===== src/rtl/es8psk_pkg.sv =====
// Shared es8psk transmitter definitions: FIR geometry and sequencer state type.
package es8psk_pkg;

  localparam int unsigned FIR_TAPS = 46;
  localparam int unsigned FIR_LAT  = 8;

  typedef enum logic [1:0] {
    IDLE  = 2'd0,
    RUN   = 2'd1,
    FLUSH = 2'd2
  } seq_state_t;

endpackage


===== src/rtl/tag_pipe.sv =====
// Shift pipe carrying {valid, last} tags alongside the FIR data path.
module tag_pipe #(
  parameter int unsigned Depth = 9
) (
  input  logic clk_i,
  input  logic rst_ni,
  input  logic valid_i,
  input  logic last_i,
  output logic valid_o,
  output logic last_o,
  output logic any_valid_o
);

  logic [Depth-1:0] valid_q, valid_d;
  logic [Depth-1:0] last_q, last_d;

  // Shift one stage per clock; new tag enters at stage 0.
  always_comb begin
    valid_d    = valid_q << 1;
    last_d     = last_q << 1;
    valid_d[0] = valid_i;
    last_d[0]  = last_i;
  end

  // Tag registers with synchronous clear.
  always_ff @(posedge clk_i) begin
    if (!rst_ni) begin
      valid_q <= '0;
      last_q  <= '0;
    end else begin
      valid_q <= valid_d;
      last_q  <= last_d;
    end
  end

  assign valid_o     = valid_q[Depth-1];
  assign last_o      = last_q[Depth-1];
  assign any_valid_o = |valid_q;

endmodule


===== src/rtl/fir_45_seq.sv =====
// Burst sequencer for fir_45: zero-stuffs gaps, flushes the tail, re-frames the output.
module fir_45_seq #(
  parameter int unsigned W       = 20,
  parameter int unsigned TAPS    = es8psk_pkg::FIR_TAPS,
  parameter int unsigned FIR_LAT = es8psk_pkg::FIR_LAT,
  parameter int unsigned GAP_MAX = 64
) (
  input  logic         clk,
  input  logic         reset_b,
  input  logic [W-1:0] s_data,
  input  logic         s_valid,
  input  logic         s_last,
  output logic         s_ready,
  output logic [W-1:0] fir_din,
  input  logic [W-1:0] fir_dout,
  output logic [W-1:0] m_data,
  output logic         m_valid,
  output logic         m_last,
  output logic         err_gap,
  output logic         busy
);

  import es8psk_pkg::*;

  localparam int unsigned GW = $clog2(GAP_MAX + 1);
  localparam int unsigned FW = $clog2(TAPS);
  localparam logic [GW-1:0] GapMax   = GW'(GAP_MAX);
  localparam logic [FW-1:0] FlushLen = FW'(TAPS - 1);

  seq_state_t    state_q, state_d;
  logic [GW-1:0] gap_q, gap_d;
  logic [FW-1:0] flush_q, flush_d;
  logic [W-1:0]  din_q, din_d;
  logic          err_q, err_d;
  logic [W-1:0]  m_data_q;
  logic          m_valid_q, m_last_q;
  logic          hs, tag_valid, tag_last;
  logic          pipe_valid, pipe_last, pipe_any;

  assign s_ready = (state_q != FLUSH);
  assign hs      = s_valid && s_ready;

  // Next-state, counters and the tags for the sample entering fir_din this edge.
  always_comb begin
    state_d  = state_q;
    gap_d    = gap_q;
    flush_d  = flush_q;
    err_d    = 1'b0;
    tag_last = 1'b0;
    unique case (state_q)
      IDLE: begin
        if (hs) begin
          gap_d = '0;
          if (s_last) begin
            state_d = FLUSH;
            flush_d = FlushLen;
          end else begin
            state_d = RUN;
          end
        end
      end
      RUN: begin
        if (hs) begin
          gap_d = '0;
          if (s_last) begin
            state_d = FLUSH;
            flush_d = FlushLen;
          end
        end else begin
          // Idle cycle is still a (zero) sample; too many in a row ends the burst.
          gap_d = gap_q + GW'(1);
          if (gap_d == GapMax) begin
            state_d = FLUSH;
            flush_d = FlushLen;
            err_d   = 1'b1;
          end
        end
      end
      FLUSH: begin
        flush_d = flush_q - FW'(1);
        if (flush_q == FW'(1)) begin
          tag_last = 1'b1;
          state_d  = IDLE;
        end
      end
      default: state_d = IDLE;
    endcase
    // Valid while in a burst, including the edge that leaves FLUSH.
    tag_valid = (state_d != IDLE) || (state_q != IDLE);
    din_d     = hs ? s_data : '0;
  end

  // State, counters, FIR input and output framing registers.
  always_ff @(posedge clk) begin
    if (!reset_b) begin
      state_q   <= IDLE;
      gap_q     <= '0;
      flush_q   <= '0;
      din_q     <= '0;
      err_q     <= 1'b0;
      m_data_q  <= '0;
      m_valid_q <= 1'b0;
      m_last_q  <= 1'b0;
    end else begin
      state_q   <= state_d;
      gap_q     <= gap_d;
      flush_q   <= flush_d;
      din_q     <= din_d;
      err_q     <= err_d;
      m_data_q  <= fir_dout;
      m_valid_q <= pipe_valid;
      m_last_q  <= pipe_last;
    end
  end

  // Stage 0 lines up with fir_din; the last stage lines up with fir_dout.
  tag_pipe #(
    .Depth(FIR_LAT + 1)
  ) u_tag_pipe (
    .clk_i      (clk),
    .rst_ni     (reset_b),
    .valid_i    (tag_valid),
    .last_i     (tag_last),
    .valid_o    (pipe_valid),
    .last_o     (pipe_last),
    .any_valid_o(pipe_any)
  );

  assign fir_din = din_q;
  assign m_data  = m_data_q;
  assign m_valid = m_valid_q;
  assign m_last  = m_last_q;
  assign err_gap = err_q;
  assign busy    = (state_q != IDLE) || pipe_any || m_valid_q;

endmodule

===== config.mk =====
export PLATFORM = asap7
export DESIGN_NAME = fir_45_seq
export DESIGN_NICKNAME = d
export VERILOG_FILES = /design/src/rtl/es8psk_pkg.sv /design/src/rtl/tag_pipe.sv /design/src/rtl/fir_45_seq.sv
export SDC_FILE = /design/constraint.sdc
export NUM_CORES = 1
export LEC_CHECK = 0
export ABC_AREA = 0
export BUFFER_PORTS_ARGS = -buffer_cell BUFx2_ASAP7_75t_R
export CORE_MARGIN = 1
export CORE_UTILIZATION = 53
export CORNER = TC
export DETAILED_ROUTE_END_ITERATION = 6
export PLACE_DENSITY = 0.79
export SKIP_LAST_GASP = 1
export SLEW_MARGIN = 5
export SYNTH_ARGS = -nofsm -noshare
export SYNTH_HDL_FRONTEND = slang
export SYNTH_HIERARCHICAL = 1
export SYNTH_MINIMUM_KEEP_SIZE = 0
export SYNTH_SLANG_ARGS = --single-unit

===== constraint.sdc =====
# times in ps, capacitances in fF
create_clock -name clk -period 275 [get_ports clk]
set_input_delay 27.5 -clock clk [delete_from_list [all_inputs] [get_ports clk]]
set_output_delay 27.5 -clock clk [all_outputs]
set_load 1 [all_outputs]

===== asap7_excerpts/config.mk =====
# Some lines of asap7/config.mk
# The design's config.mk overrides what is set with ?=.
export DONT_USE_CELLS          = *x1p*_ASAP7* *xp*_ASAP7*
export DONT_USE_CELLS          += SDF* ICG*
export IO_PLACER_H             ?= M4
export IO_PLACER_V             ?= M5
export PLACE_DENSITY ?= 0.60
export MIN_ROUTING_LAYER       ?= M2
export MIN_CLK_ROUTING_LAYER   ?= M4
export MAX_ROUTING_LAYER       ?= M7

===== asap7_excerpts/tech.lef =====
# Some lines of asap7/lef/asap7_tech_1x_201209.lef
LAYER M2
  TYPE ROUTING ;
  DIRECTION HORIZONTAL ;
  WIDTH 0.018 ;
  PITCH 0.045 0.036 ;
END M2
LAYER M3
  TYPE ROUTING ;
  DIRECTION VERTICAL ;
  PITCH 0.036 ;
  WIDTH 0.018 ;
END M3
LAYER M4
  TYPE ROUTING ;
  DIRECTION HORIZONTAL ;
  PITCH 0.048 ;
  WIDTH 0.024 ;
END M4
LAYER M5
  TYPE ROUTING ;
  DIRECTION VERTICAL ;
  PITCH 0.048 ;
  WIDTH 0.024 ;
END M5
LAYER M6
  TYPE ROUTING ;
  DIRECTION HORIZONTAL ;
  PITCH 0.064 ;
  WIDTH 0.032 ;
END M6
LAYER M7
  TYPE ROUTING ;
  DIRECTION VERTICAL ;
  PITCH 0.064 ;
  WIDTH 0.032 ;
  TYPE ROUTING ;
  DIRECTION VERTICAL ;
END M7
# Some lines of asap7/lef/asap7sc7p5t_28_R_1x_220121a.lef
SITE asap7sc7p5t
  CLASS CORE ;
  SIZE 0.054 BY 0.270 ;
END asap7sc7p5t

===== asap7_excerpts/setRC.tcl =====
# Some lines of asap7/setRC.tcl
# Resistance in kohm and capacitance in fF, per um of wire. Final timing uses extracted values instead.
set_layer_rc -layer M2 -resistance 4.62311E-02 -capacitance 1.84542E-01
set_layer_rc -layer M3 -resistance 3.63251E-02 -capacitance 1.53955E-01
set_layer_rc -layer M4 -resistance 2.03083E-02 -capacitance 1.89434E-01
set_layer_rc -layer M5 -resistance 1.93005E-02 -capacitance 1.71593E-01
set_layer_rc -layer M6 -resistance 1.18619E-02 -capacitance 1.76146E-01
set_layer_rc -layer M7 -resistance 1.25311E-02 -capacitance 1.47030E-01
set_wire_rc -signal -resistance 3.23151E-02 -capacitance 1.73323E-01
set_wire_rc -clock -resistance 5.13971E-02 -capacitance 1.44549E-01

===== asap7_excerpts/cells.lib =====
/* Excerpt of the cell library that the flow read, with its values unchanged. Cells: for some kinds
   of gate, the type with the most instances after synthesis (run 1). It also covers part of the
   worst setup path after synthesis (run 1). Some of that path's arcs have their delay table, in
   full. All files have the units and conditions of the first. Everything else is left out. */
/* asap7/lib/NLDM/asap7sc7p5t_INVBUF_RVT_TT_nldm_220122.lib.gz */
library (asap7sc7p5t_INVBUF_RVT_TT_nldm_211120) {
  delay_model : table_lookup;
  capacitive_load_unit (1,ff);
  leakage_power_unit : "1pW";
  time_unit : "1ps";
  voltage_unit : "1V";
  input_threshold_pct_fall : 50;
  input_threshold_pct_rise : 50;
  nom_temperature : 25;
  nom_voltage : 0.7;
  output_threshold_pct_fall : 50;
  output_threshold_pct_rise : 50;
  slew_lower_threshold_pct_fall : 10;
  slew_lower_threshold_pct_rise : 10;
  slew_upper_threshold_pct_fall : 90;
  slew_upper_threshold_pct_rise : 90;
  operating_conditions (PVT_0P7V_25C) {
    process : 1;
    temperature : 25;
    voltage : 0.7;
  }
  cell (INVx1_ASAP7_75t_R) {
    area : 0.04374;
    leakage_power () {
      value : 51.1588;
    }
    pin (Y) {
      direction : output;
      function : "!A";
    }
    pin (A) {
      direction : input;
      capacitance : 0.619928;
    }
  }
}
/* asap7/lib/NLDM/asap7sc7p5t_OA_RVT_TT_nldm_211120.lib.gz */
library (asap7sc7p5t_OA_RVT_TT_nldm_211120) {
  lu_table_template (delay_template_7x7_x1) {
    variable_1 : input_net_transition;
    variable_2 : total_output_net_capacitance;
  }
  cell (OA211x2_ASAP7_75t_R) {
    area : 0.11664;
    pin (Y) {
      direction : output;
      function : "(A1 * B * C) + (A2 * B * C)";
      timing () {
        related_pin : "A2";
        timing_sense : positive_unate;
        timing_type : combinational;
        cell_rise (delay_template_7x7_x1) {
          index_1 ("5, 10, 20, 40, 80, 160, 320");
          index_2 ("1.44, 2.88, 5.76, 11.52, 23.04, 46.08, 92.16");
          values ( \
            "25.6202, 29.7488, 36.6536, 48.8495, 71.9812, 117.597, 208.579", \
            "26.9436, 31.0814, 37.9788, 50.1807, 73.312, 118.939, 209.918", \
            "29.9906, 34.1595, 41.0495, 53.2659, 76.3967, 122.02, 213", \
            "35.6082, 39.7212, 46.6285, 58.8418, 81.9002, 127.527, 218.516", \
            "43.3734, 47.622, 54.6366, 67.0652, 90.2958, 135.911, 226.918", \
            "53.8112, 58.2052, 65.3006, 77.6609, 101.165, 146.851, 237.911", \
            "66.3498, 71.3217, 78.7288, 91.3359, 114.407, 160.049, 251.19" \
          );
        }
      }
    }
    pin (A1) {
      direction : input;
      capacitance : 0.488092;
    }
    pin (A2) {
      direction : input;
      capacitance : 0.516908;
    }
    pin (B) {
      direction : input;
      capacitance : 0.393812;
    }
    pin (C) {
      direction : input;
      capacitance : 0.404454;
    }
  }
  cell (OA21x2_ASAP7_75t_R) {
    area : 0.10206;
    leakage_power () {
      value : 177.822;
    }
    pin (Y) {
      direction : output;
      function : "(A1 * B) + (A2 * B)";
    }
    pin (A1) {
      direction : input;
      capacitance : 0.554684;
    }
    pin (A2) {
      direction : input;
      capacitance : 0.584891;
    }
    pin (B) {
      direction : input;
      capacitance : 0.572654;
    }
  }
}
/* asap7/lib/NLDM/asap7sc7p5t_SEQ_RVT_TT_nldm_220123.lib */
library (asap7sc7p5t_SEQ_RVT_TT_nldm_220123) {
  lu_table_template (delay_template_7x7) {
    variable_1 : input_net_transition;
    variable_2 : total_output_net_capacitance;
  }
  cell (DFFHQNx1_ASAP7_75t_R) {
    area : 0.2916;
    leakage_power () {
      value : 229.737;
    }
    pin (QN) {
      direction : output;
      function : "IQN";
      timing () {
        related_pin : "CLK";
        timing_sense : non_unate;
        timing_type : rising_edge;
        cell_fall (delay_template_7x7) {
          index_1 ("5, 10, 20, 40, 80, 160, 320");
          index_2 ("0.72, 1.44, 2.88, 5.76, 11.52, 23.04, 46.08");
          values ( \
            "45.3965, 50.6291, 58.9449, 71.3712, 92.0028, 130.155, 205.035", \
            "47.1353, 52.3665, 60.6831, 73.1098, 93.7363, 131.906, 206.78", \
            "50.4067, 55.6394, 63.9543, 76.3841, 97.0178, 135.181, 210.049", \
            "56.0443, 61.2689, 69.5821, 82.014, 102.663, 140.816, 215.688", \
            "63.7522, 69.0054, 77.3232, 89.7627, 110.403, 148.556, 223.446", \
            "74.2208, 79.4393, 87.7537, 100.194, 120.85, 159.017, 233.905", \
            "88.24, 93.4425, 101.744, 114.199, 134.848, 173.039, 247.907" \
          );
        }
      }
    }
    pin (CLK) {
      direction : input;
      capacitance : 0.474736;
    }
    pin (D) {
      direction : input;
      capacitance : 0.558822;
    }
    ff (IQN,IQNN) {
      clocked_on : "CLK";
      next_state : "!D";
    }
  }
}
/* asap7/lib/NLDM/asap7sc7p5t_SIMPLE_RVT_TT_nldm_211120.lib.gz */
library (asap7sc7p5t_SIMPLE_RVT_TT_nldm_211120) {
  lu_table_template (delay_template_7x7_x1) {
    variable_1 : input_net_transition;
    variable_2 : total_output_net_capacitance;
  }
  cell (AND2x2_ASAP7_75t_R) {
    area : 0.08748;
    leakage_power () {
      value : 149.786;
    }
    pin (Y) {
      direction : output;
      function : "(A * B)";
    }
    pin (A) {
      direction : input;
      capacitance : 0.483326;
    }
    pin (B) {
      direction : input;
      capacitance : 0.526322;
    }
  }
  cell (NOR3x2_ASAP7_75t_R) {
    area : 0.2916;
    pin (Y) {
      direction : output;
      function : "(!A * !B * !C)";
      timing () {
        related_pin : "C";
        timing_sense : negative_unate;
        timing_type : combinational;
        cell_rise (delay_template_7x7_x1) {
          index_1 ("5, 10, 20, 40, 80, 160, 320");
          index_2 ("1.44, 2.88, 5.76, 11.52, 23.04, 46.08, 92.16");
          values ( \
            "12.25, 15.1724, 20.9265, 32.3426, 55.1275, 100.612, 191.582", \
            "13.7097, 16.6431, 22.4165, 33.8504, 56.6273, 102.135, 193.109", \
            "15.9975, 19.035, 24.8371, 36.2898, 59.1034, 104.605, 195.559", \
            "19.0341, 22.4728, 28.8302, 40.5325, 63.308, 108.853, 199.869", \
            "22.8087, 26.9339, 34.3221, 47.3751, 71.1116, 116.78, 207.833", \
            "26.4453, 31.983, 41.2857, 57.0135, 84.0632, 131.96, 223.193", \
            "28.2067, 35.9803, 48.9857, 69.3658, 102.296, 157.346, 253.647" \
          );
        }
      }
    }
    pin (A) {
      direction : input;
      capacitance : 2.66285;
    }
    pin (B) {
      direction : input;
      capacitance : 2.60414;
    }
    pin (C) {
      direction : input;
      capacitance : 2.40228;
    }
  }
}

# == The excerpt's cells in the synthesized netlist (run 1) ==
# synth_cells_by_type
cell_type,n,total_area_um2
DFFHQNx1,76,22.162
INVx1,70,3.062
AND2x2,58,5.074
OA21x2,10,1.021
OA211x2,4,0.467
NOR3x2,1,0.292
types not in the excerpt (26),85,9.200
total,304,41.276

# == Slew, load and delay along the worst setup path after synthesis (run 1) ==
# No wires, ideal clock.
# synth_path_start
kind,register to register
launch_clock_arrival_ps,0.0
# synth_arcs
cell_type,pins,edges,in_slew_ps,fanout,load_cap_fF,cell_delay_ps
DFFHQNx1,CLK -> QN,rise -> fall,0.0,7,4.24,63.1
OR5x2,A -> Y,fall -> fall,43.5,5,5.41,68.3
NOR3x2,C -> Y,fall -> rise,34.8,4,2.17,19.9
OA211x2,A2 -> Y,rise -> rise,27.4,5,3.26,37.1
AND4x1,B -> Y,rise -> rise,22.2,1,0.58,30.9
OA21x2,A2 -> Y,rise -> rise,14.0,1,0.56,21.0
# synth_capture
t_arrival_ps,240.3
t_required_ps,257.2
setup_slack_ps,16.8

==> reports/results.tsv, run 1 <==
stage	metric	value	unit
outcome	status	finished clean	
synthesis	ys_ff_latch	76	
global_route	grt_overflow_total	0	
critical_path	cp-end-kind	flop	
route	dr_wl_m3	414	um
route	wl_m2	285	um
clock_tree	cts_root_buf	BUFx2	
sta	setup-tns-final	0	ps
synthesis	synthSimpleGateAreaFrac	0.259	
route	top_layer	M5	
finish	syn2layout_area_growth	38.1	%
synthesis	yosysUniqueCellTypes	32	
clock_tree	cts.hold.buffers_added	81	
global_route	grt_use_total	0.0902	
floorplan	pin_count	89	
finish	nets	526	
route	ant_nets	0	
place	io_buffers	88	
critical_path	critical_path.endpoint	flush_q[2]	
synthesis	synth_xor_area_frac	0	
sta	fin_crit	260	ps
clock_tree	htreeDepth	3	
floorplan	die_width	10.8	um
min_path	hp-class	in2reg	
synthesis	synth_top_area_cell	DFFHQNx1	
global_route	grt_pass1_wl	1320	um
clock_tree	clkLatencyLatePin	65	ps
power	p_sw	0.168	mW
finish	drive_gt1_frac	0.587	
critical_path	path_max_fanout	5	
critical_path	r2r_end	flush_q[2]	
clock_tree	cts_tree	done	
power	combPwrFrac	0.146	
clock_tree	cts_resized	0	
route	drc	0	
sta	setup_viol	0	
finish	fin_util	0.754	
critical_path	arrival	313	ps
place	place_congestion	0.503	
critical_path	rr_startpoint	gap_q[4]	
route	routed_wl	826	um
power	switching_share	0.242	
critical_path	start_kind	flop	
power	p_leak	53.0	nW
synthesis	synth_comb_area_leader	simple AND/OR/NAND/NOR gates	
route	first_pass_iters	4	
job	cap_viol_max_count	0	
power	total_power	0.694	mW
power	max-vdd-ir-drop	4.68	mV
floorplan	row_count	32	
place	placed_cell_area	49.0	um2
synthesis	avgSynthCellArea	0.136	um2
synthesis	syn_nets	348	
sta	hold_viol	0	
clock_tree	postCtsSetupBuffers	0	
floorplan	start_util	0.546	
route	wl_per_cell	1.50	um
synthesis	synth_compound_gate_area_share	0.0940	
finish	n_fill_cell	299	
route	vias	3067	
synthesis	synth.area.top_cells	DFFHQNx1, AND2x2, INVx1	
synthesis	synthAdderAreaFrac	0	
sta	rsz0062_at_grt	no	
critical_path	rr_worst_depth	5	
synthesis	ys_seq_area_frac	0.537	
sta	worst_slew_pin_slew	94.6	ps
power	power_frac_seq	0.498	
synthesis	syn_inst	304	
sta	fin_skew	7.07	ps
critical_path	critical_path_required	328	ps
route	wl_m4	87	um
critical_path	startpoint	gap_q[4]	
route	viasPerCell	5.57	
clock_tree	cts_made_buffers	9	
clock_tree	cts_num_sinks	76	
route	drt_iter0_drc	83	
power	clkPwrFrac	0.356	
clock_tree	clk_pin_slew	41	ps
synthesis	synth_top_area_share	0.537	
floorplan	core-area	75.6	um2
place	hpwl	503	um
critical_path	r2r_slack	15	ps
synthesis	syn_area	41.3	um2
sta	max-slew-margin-rel	0.704	
floorplan	die_h	10.8	um
sta	fin_crit_sh	0.947	
critical_path	path_class	reg2reg	
sta	whs	7.40	ps
power	power.density	12200	mW/mm2
global_route	grt_max_degree	26	
clock_tree	clock_path_buffers	2	
power	intPower	0.526	mW
sta	fmax	3840	MHz
finish	antennaDiodeCount	0	
sta	drv_slew	0	
finish	post-route-cell-area	57.0	um2
floorplan	dieArea	117	um2
synthesis	yosysWarnings	33	
global_route	grt_pass1_vias	3066	
==> logic make-up (layout without fill, tap and decap cells) <==
group                  after synthesis  in the layout
flip-flops                          76             76
AND/OR/NAND/NOR                    108            108
buffers and inverters               84            267
AO/OA/AOI/OAI                       36             36
==> cell type report <==
class / instances / area [um2] / area share
inverters: 72 / 3.18 / 0.0558
well taps: 64 / 1.87 / 0.0327
multi-input cells: 144 / 14.6 / 0.255
repair buffers: 179 / 13.2 / 0.231
flip-flops and latches: 76 / 22.2 / 0.389
clock inverters: 3 / 0.248 / 0.00435
clock buffers: 13 / 1.81 / 0.0317
==> worst max-delay path, stage by stage, from the launching register on <==
cell	delay [ps]
DFFHQNx1	67
OR5x2	67
NOR3x2	19
OA211x2	39
AND4x1	33
OA21x2	22
==> how the worst min path moves through the flow <==
stage	endpoint	cells after the start	startpoint
2_1_floorplan	m_data[0]	1	fir_dout[0]
3_3_place_gp	m_data[3]	2	fir_dout[3]
3_5_place_dp	m_data[12]	2	fir_dout[12]
4_1_cts	state_q[0]	4	s_last
5_1_grt	m_data[17]	4	fir_dout[17]
6_report	m_data[4]	4	fir_dout[4]
==> power by group through the flow <==
| stage | combinational, mW | clock (mW) | sequential [mW] |
|---|---|---|---|
| after global placement | 0.0796 | 0 | 0.359 |
| after CTS | 0.0999 | 0.248 | 0.345 |
| final | 0.102 | 0.247 | 0.345 |
| after global routing | 0.106 | 0.258 | 0.346 |
| after detailed placement | 0.0804 | 0 | 0.359 |
| after floorplan | 0.0583 | 0 | 0.359 |
==> cells in the final DEF, fill, tap and decap left out, types with 2 or more instances in the layout <==
master | synthesis | layout
AND2x2 | 58 | 58
AND2x4 | 10 | 10
AND3x1 | 9 | 9
AND4x1 | 4 | 4
AO21x1 | 9 | 9
AOI21x1 | 6 | 6
BUFx2 | 5 | 180
BUFx24 | 0 | 2
BUFx3 | 1 | 9
DFFHQNx1 | 76 | 76
INVx1 | 70 | 70
INVx2 | 2 | 2
INVx3 | 0 | 2
NAND2x1 | 5 | 5
NAND3x1 | 2 | 2
NOR2x1 | 2 | 2
OA211x2 | 4 | 4
OA21x2 | 10 | 10
OAI21x1 | 4 | 4
OR2x2 | 2 | 2
OR3x1 | 9 | 9
==> through the flow <==
step	setup WS [ps]	instances
finish	14.5	551
global route	9.12	551
CTS	16.3	550
detailed placement	19.8	453
global placement	23.5	453
floorplan	16.8	304
==> cells in the mapped netlist <==
cell type,n
AND4x1,4
OA211x2,4
AND3x1,9
AND2x4,10
OAI22x1,1
OR3x2,1
NOR3x2,1
OA21x2,10
OR3x1,9
BUFx6f,3
NAND2x2,1
AO32x1,1
DFFHQNx1,76
AOI211x1,1
NAND3x1,2
AOI21x1,6
OR5x2,1
INVx2,2
OR4x2,1
INVx1,70
BUFx2,5
NOR3x1,1
AO21x1,9
BUFx4f,2
OR2x2,2
BUFx12f,1
OAI21x1,4
NAND2x1,5
AND2x2,58
BUFx3,1
OR4x1,1
NOR2x1,2
==> flip-flops by register name, indices dropped and copies added, names as in the netlist <==
name,cells
err_gap,1
fir_din,20
flush_q,6
gap_q,7
m_data,20
m_last,1
m_valid,1
state_q,2
u_tag_pipe/last_q,9
u_tag_pipe/valid_q,9
==> metal layers <==
metal	vias up	global-route usage
M7	-	0
M6	0	0
M5	0	0.0361
M4	51	0.0301
M3	177	0.193
M2	1571	0.179
M1	1268	-
No activity file was read; power rests on OpenSTA's default activity.
==> run 2, diff against run 1 <==
--- a/config.mk
+++ b/config.mk
@@ -5,15 +5,14 @@
 export SDC_FILE = /design/constraint.sdc
 export NUM_CORES = 1
 export LEC_CHECK = 0
-export ABC_AREA = 0
+export ABC_AREA = 1
 export BUFFER_PORTS_ARGS = -buffer_cell BUFx2_ASAP7_75t_R
 export CORE_MARGIN = 1
 export CORE_UTILIZATION = 53
 export CORNER = TC
 export DETAILED_ROUTE_END_ITERATION = 6
-export PLACE_DENSITY = 0.79
+export PLACE_DENSITY = 0.81
 export SKIP_LAST_GASP = 1
-export SLEW_MARGIN = 5
 export SYNTH_ARGS = -nofsm -noshare
 export SYNTH_HDL_FRONTEND = slang
 export SYNTH_HIERARCHICAL = 1
==> run 2 against run 1 <==
  * Clock-buffer cell count unchanged
  * Combinational power rose by 25%
  * Design area rose by 3.4%
  * Critical path depth is 2 lower
  * Die area is 3.6% higher
  * Critical path type is now reg2out
==> reports/results.tsv, run 2 <==
stage	metric	value	unit
route	vias	3094	
floorplan	row_count	33	
finish	antennaDiodeCount	0	
clock_tree	cts_num_sinks	76	
outcome	status	finished clean	
synthesis	synth_most_common_cell	DFFHQNx1	
place	hpwl	520	um
floorplan	die_h	11.0	um
power	combPwrFrac	0.182	
synthesis	async_flop_share	0	
min_path	hp-class	in2reg	
global_route	grt_pass1_vias	3113	
critical_path	max_stage_delay	89	ps
floorplan	pin_count	89	
synthesis	synth_top_area_share	0.514	
global_route	grt_overflow_total	0	
clock_tree	clock_path_buffers	2	
floorplan	dieArea	121	um2
finish	final_common_cell	BUFx2	
synthesis	ys_ff_latch	76	
sta	setup_viol	0	
finish	post-route-cell-area	58.9	um2
power	power.density	12000	mW/mm2
sta	rsz0062_at_grt	no	
critical_path	cp_slowest_cell	DFFHQNx2	
place	place_congestion	0.490	
finish	final_cell_mix	BUFx2, DFFHQNx1, INVx1, AND2x2, NAND2x1	
place	io_buffers	88	
critical_path	crit_chain	NAND2x2, BUFx3, BUFx2	
finish	syn2layout_area_growth	36.7	%
critical_path	path_max_fanout	7	
clock_tree	clk_pin_slew	42	ps
global_route	grt_use_total	0.0874	
synthesis	synth_top_area_cell	DFFHQNx1	
power	max-vdd-ir-drop	3.65	mV
clock_tree	cts_root_buf	BUFx2	
global_route	grt_max_degree	39	
route	ant_nets	0	
clock_tree	htreeDepth	3	
sta	fin_crit	265	ps
route	drc	0	
synthesis	avgSynthCellArea	0.136	um2
synthesis	syn_nets	361	
critical_path	arrival	237	ps
floorplan	start_util	0.540	
synthesis	syn_area	43.1	um2
power	p_leak	50.6	nW
sta	fin_crit_sh	0.962	
floorplan	core-area	79.9	um2
clock_tree	cts_tree	done	
sta	fmax	3780	MHz
power	power_frac_seq	0.496	
route	routed_wl	814	um
floorplan	die_width	11.0	um
synthesis	ys_seq_area_frac	0.514	
power	intPower	0.513	mW
synthesis	synth_common_cells	DFFHQNx1, INVx1, AND2x2, NAND2x1	
sta	hold_viol	0	
finish	drive_gt1_frac	0.508	
synthesis	yosysWarnings	33	
route	drt_iter0_drc	126	
critical_path	path_buf_inv	2	
power	p_sw	0.192	mW
critical_path	path_class	reg2out	
synthesis	yosysUniqueCellTypes	31	
critical_path	start_kind	flop	
power	switching_share	0.273	
synthesis	synth-main-ff-cell	DFFHQNx1	
critical_path	crit_family	flip-flops	
place	placed_cell_area	50.6	um2
global_route	grt_pass1_wl	1380	um
critical_path	critical_path_required	248	ps
sta	setup-tns-final	0	ps
route	wl_per_cell	1.44	um
sta	fin_skew	5.76	ps
synthesis	syn_inst	317	
clock_tree	clkLatencyLatePin	64	ps
sta	worst_slew_pin_slew	81.6	ps
synthesis	synth.area.top_cells	DFFHQNx1, INVx1, AND2x2	
route	viasPerCell	5.47	
job	cap_viol_max_count	0	
sta	drv_slew	0	
critical_path	cp-end-kind	primary output	
power	clkPwrFrac	0.322	
finish	nets	539	
clock_tree	cts_made_buffers	9	
sta	max-slew-margin-rel	0.745	
route	first_pass_iters	3	
-- run 2: tightest hold or removal path, cell delays in order --
cell	delay, ps
BUFx2	15
BUFx2	17
BUFx2	17
AND2x2	17
-- run 2: logic make-up after synthesis --
logic type                share of synthesized area
AOI/OAI and AO/OA                            0.0998
xor gates and xnor gates                    0.00372
and+or+nand+nor                               0.278
DFF                                           0.514
buffers and inverters                         0.105
-- run 2: power by group through the flow --
| stage | sequential, mW | clock [mW] | combinational [mW] |
|---|---|---|---|
| after detailed placement | 0.364 | 0 | 0.107 |
| final | 0.350 | 0.227 | 0.128 |
| after global placement | 0.364 | 0 | 0.107 |
| after floorplan | 0.363 | 0 | 0.0828 |
| after CTS | 0.350 | 0.229 | 0.128 |
| after global routing | 0.351 | 0.238 | 0.135 |
-- run 2: area by class of cell --
cell class                 instances  area [um2]
sequential                        76        22.2
fill                             373        20.9
multi-input combinational        160        16.4
timing repair buffer             178        13.1
inverter                          70        3.22
tap                               66        1.92
clock buffer                      13        1.57
clock inverter                     3       0.467
-- run 2: stage by stage --
| stage | total power, mW | worst slack [ps] | util | cells | hold WS, ps |
|---|---|---|---|---|---|
| floorplan | 0.446 | 35.6 | - | 317 | 30.8 |
| global placement | 0.471 | 32.3 | 0.633 | 464 | 48.1 |
| detailed placement | 0.472 | 25.2 | 0.633 | 464 | 48.2 |
| CTS | 0.706 | 4.03 | 0.735 | 563 | 2.90 |
| global route | 0.724 | 0.0162 | 0.738 | 566 | 0.687 |
| finish | 0.705 | 10.3 | 0.738 | 566 | 5.99 |
-- run 2: path summary, 6_finish.rpt --
| path | from | endpoint | slack, ps | depth (start not counted) |
|---|---|---|---|---|
| hold / removal | fir_dout[7] | m_data[7] | 6 | 4 |
| hold reg to reg | u_tag_pipe/last_q[7] | u_tag_pipe/last_q[8] | 44 | 1 |
| setup / recovery | state_q[0] | s_ready | 10 | 3 |
| setup reg to reg | state_q[0] | flush_q[2] | 26 | 6 |
-- run 2: per-layer routing --
metal | GRT usage | vias up | wire, um
M1 | - | 1306 | -
M2 | 0.190 | 1563 | 317
M3 | 0.176 | 179 | 391
M4 | 0.0302 | 46 | 73
M5 | 0.0297 | 0 | 32
M6 | 0 | 0 | 0
M7 | 0 | - | 0
-- run 2: timing repair --
action,CTS,global route
hold buffers,83,0
endpoints found under the setup margin,1,1
setup buffers,0,3
pin swaps,0,0
cloned,0,0
resized for setup,1,0
hold endpoints to repair,46,0
==> run 3, diff against run 2 <==
--- a/config.mk
+++ b/config.mk
@@ -5,13 +5,12 @@
 export SDC_FILE = /design/constraint.sdc
 export NUM_CORES = 1
 export LEC_CHECK = 0
-export ABC_AREA = 1
 export BUFFER_PORTS_ARGS = -buffer_cell BUFx2_ASAP7_75t_R
 export CORE_MARGIN = 1
-export CORE_UTILIZATION = 53
+export CORE_UTILIZATION = 45
 export CORNER = TC
 export DETAILED_ROUTE_END_ITERATION = 6
-export PLACE_DENSITY = 0.81
+export PLACE_DENSITY = 0.71
 export SKIP_LAST_GASP = 1
 export SYNTH_ARGS = -nofsm -noshare
 export SYNTH_HDL_FRONTEND = slang
==> run 3 against run 2 <==
  * Register-to-register slack got worse by 8 ps
  * Combinational power decreased by 21%
  * Hold slack improved by 1.6 ps
  * Setup slack improved by 7.6 ps
  * Final cell count decreased by 1.4%
  * First-iteration DRC count decreased by 26%
==> reports/results.tsv, run 3 (synthesized netlist as in run 1, its figures left out) <==
stage	metric	value	unit
sta	layout_setup_ws	17.9	ps
sta	max-slew-margin-rel	0.783	
clock_tree	clk_pin_slew	39	ps
place	place_ws	20.8	ps
finish	antennaDiodeCount	0	
place	io_buffers	88	
power	max-vdd-ir-drop	3.45	mV
power	total_power	0.621	mW
floorplan	core-area	89.8	um2
clock_tree	cts_made_buffers	9	
outcome	status	finished clean	
global_route	grt_overflow_total	0	
global_route	gr-max-usage-layer	M2	
min_path	hp-class	in2reg	
power	p_leak	52.0	nW
floorplan	row_count	35	
critical_path	cp_slowest_cell	OR5x2	
sta	fmax	3890	MHz
route	routed_wl	751	um
place	hpwl	507	um
route	ant_nets	0	
sta	setup-tns-final	0	ps
sta	worst_slew_pin_slew	69.4	ps
critical_path	max_stage_delay	67	ps
critical_path	critical_path_required	330	ps
clock_tree	postCtsSetupBuffers	0	
clock_tree	cts_tree	done	
route	dr_wl_m3	351	um
clock_tree	clock_path_buffers	2	
floorplan	die_h	11.6	um
clock_tree	htreeDepth	3	
clock_tree	cts_num_sinks	76	
critical_path	arrival	312	ps
global_route	use_m4	0.0265	
sta	rsz0062_at_grt	no	
critical_path	path_max_fanout	5	
power	power.density	11000	mW/mm2
clock_tree	clkLatencyLatePin	66	ps
route	drc	0	
finish	nets	528	
global_route	grt_pass1_vias	2926	
finish	final_cell_mix	BUFx2, DFFHQNx1, INVx1, AND2x2	
global_route	m3_usage	0.144	
global_route	grt_util_m2	0.148	
clock_tree	cts.hold.buffers_added	82	
sta	drv_slew	0	
critical_path	crit_chain	OR5x2, NOR3x2, OA211x2, AND4x1, OA21x2	
finish	final_common_cell	BUFx2	
route	vias	2887	
critical_path	path_class	reg2reg	
floorplan	start_util	0.460	
global_route	grt_pass1_wl	1260	um
floorplan	pin_count	89	
global_route	grt_max_degree	22	
critical_path	cp-end-kind	flop	
route	wl_per_cell	1.35	um
route	first_pass_iters	4	
clock_tree	cts_root_buf	BUFx2	
place	place_congestion	0.484	
clock_tree	cts_resized	0	
finish	syn2layout_area_growth	37.1	%
sta	fin_crit	257	ps
route	wl_m2	297	um
route	wl_m4	58	um
finish	n_fill_cell	445	
critical_path	start_kind	flop	
sta	fin_skew	7.45	ps
sta	setup_viol	0	
route	drt_iter0_drc	93	
sta	fin_crit_sh	0.935	
finish	drive_gt1_frac	0.588	
global_route	grt_use_total	0.0716	
job	cap_viol_max_count	0	
floorplan	dieArea	134	um2
sta	hold_viol	0	
route	viasPerCell	5.17	
floorplan	die_width	11.6	um
==> run 3: power breakdown <==
part / internal [mW] / switching, mW / total (mW)
Sequential: 0.338 / 0.00688 / 0.345
Clock: 0.0575 / 0.118 / 0.175
Combinational: 0.0596 / 0.0412 / 0.101
Total: 0.455 / 0.166 / 0.621
==> run 3: worst paths after layout <==
check / from / endpoint / slack (ps) / cells after the start
max: gap_q[4] / flush_q[2] / 18 / 5
min: fir_dout[8] / m_data[8] / 8 / 4
max reg2reg: gap_q[4] / flush_q[2] / 18 / 5
min reg2reg: u_tag_pipe/last_q[5] / u_tag_pipe/last_q[6] / 55 / 2
==> run 3: routing by layer <==
metal  up-vias  share of wire
M6           0              0
M3         138           0.47
M4          51          0.077
M7           -              0
M2        1427           0.40
M5           0          0.057
M1        1271              -
==> run 3: worst max-delay path, delay by kind of cell (launching register included) <==
kind             cells  cell delay [ps]
AO/OA/AOI/OAI        2               61
AND/OR/NAND/NOR      3              119
flip-flops           1               66
==> run 3: area by class of cell <==
type	count	area [um2]	share of cell area
Multi-Input combinational cell	144	14.6	0.257
Clock buffer	10	0.860	0.0152
Tap cell	70	2.04	0.0361
Sequential cell	76	22.2	0.392
Timing Repair Buffer	181	13.3	0.236
Inverter	72	3.18	0.0562
Clock inverter	5	0.437	0.00773
==> run 3: per-stage QoR <==
stage | instance area [um2] | cells | hold WS, ps | util
after detailed placement | 49.2 | 460 | 50.3 | 0.548
after CTS | 56.5 | 557 | 1.00 | 0.629
final | 56.6 | 558 | 7.62 | 0.630
after global placement | 49.2 | 460 | 50.1 | 0.548
after global routing | 56.6 | 558 | 1.59 | 0.630
after floorplan | 41.3 | 304 | 33.5 | -
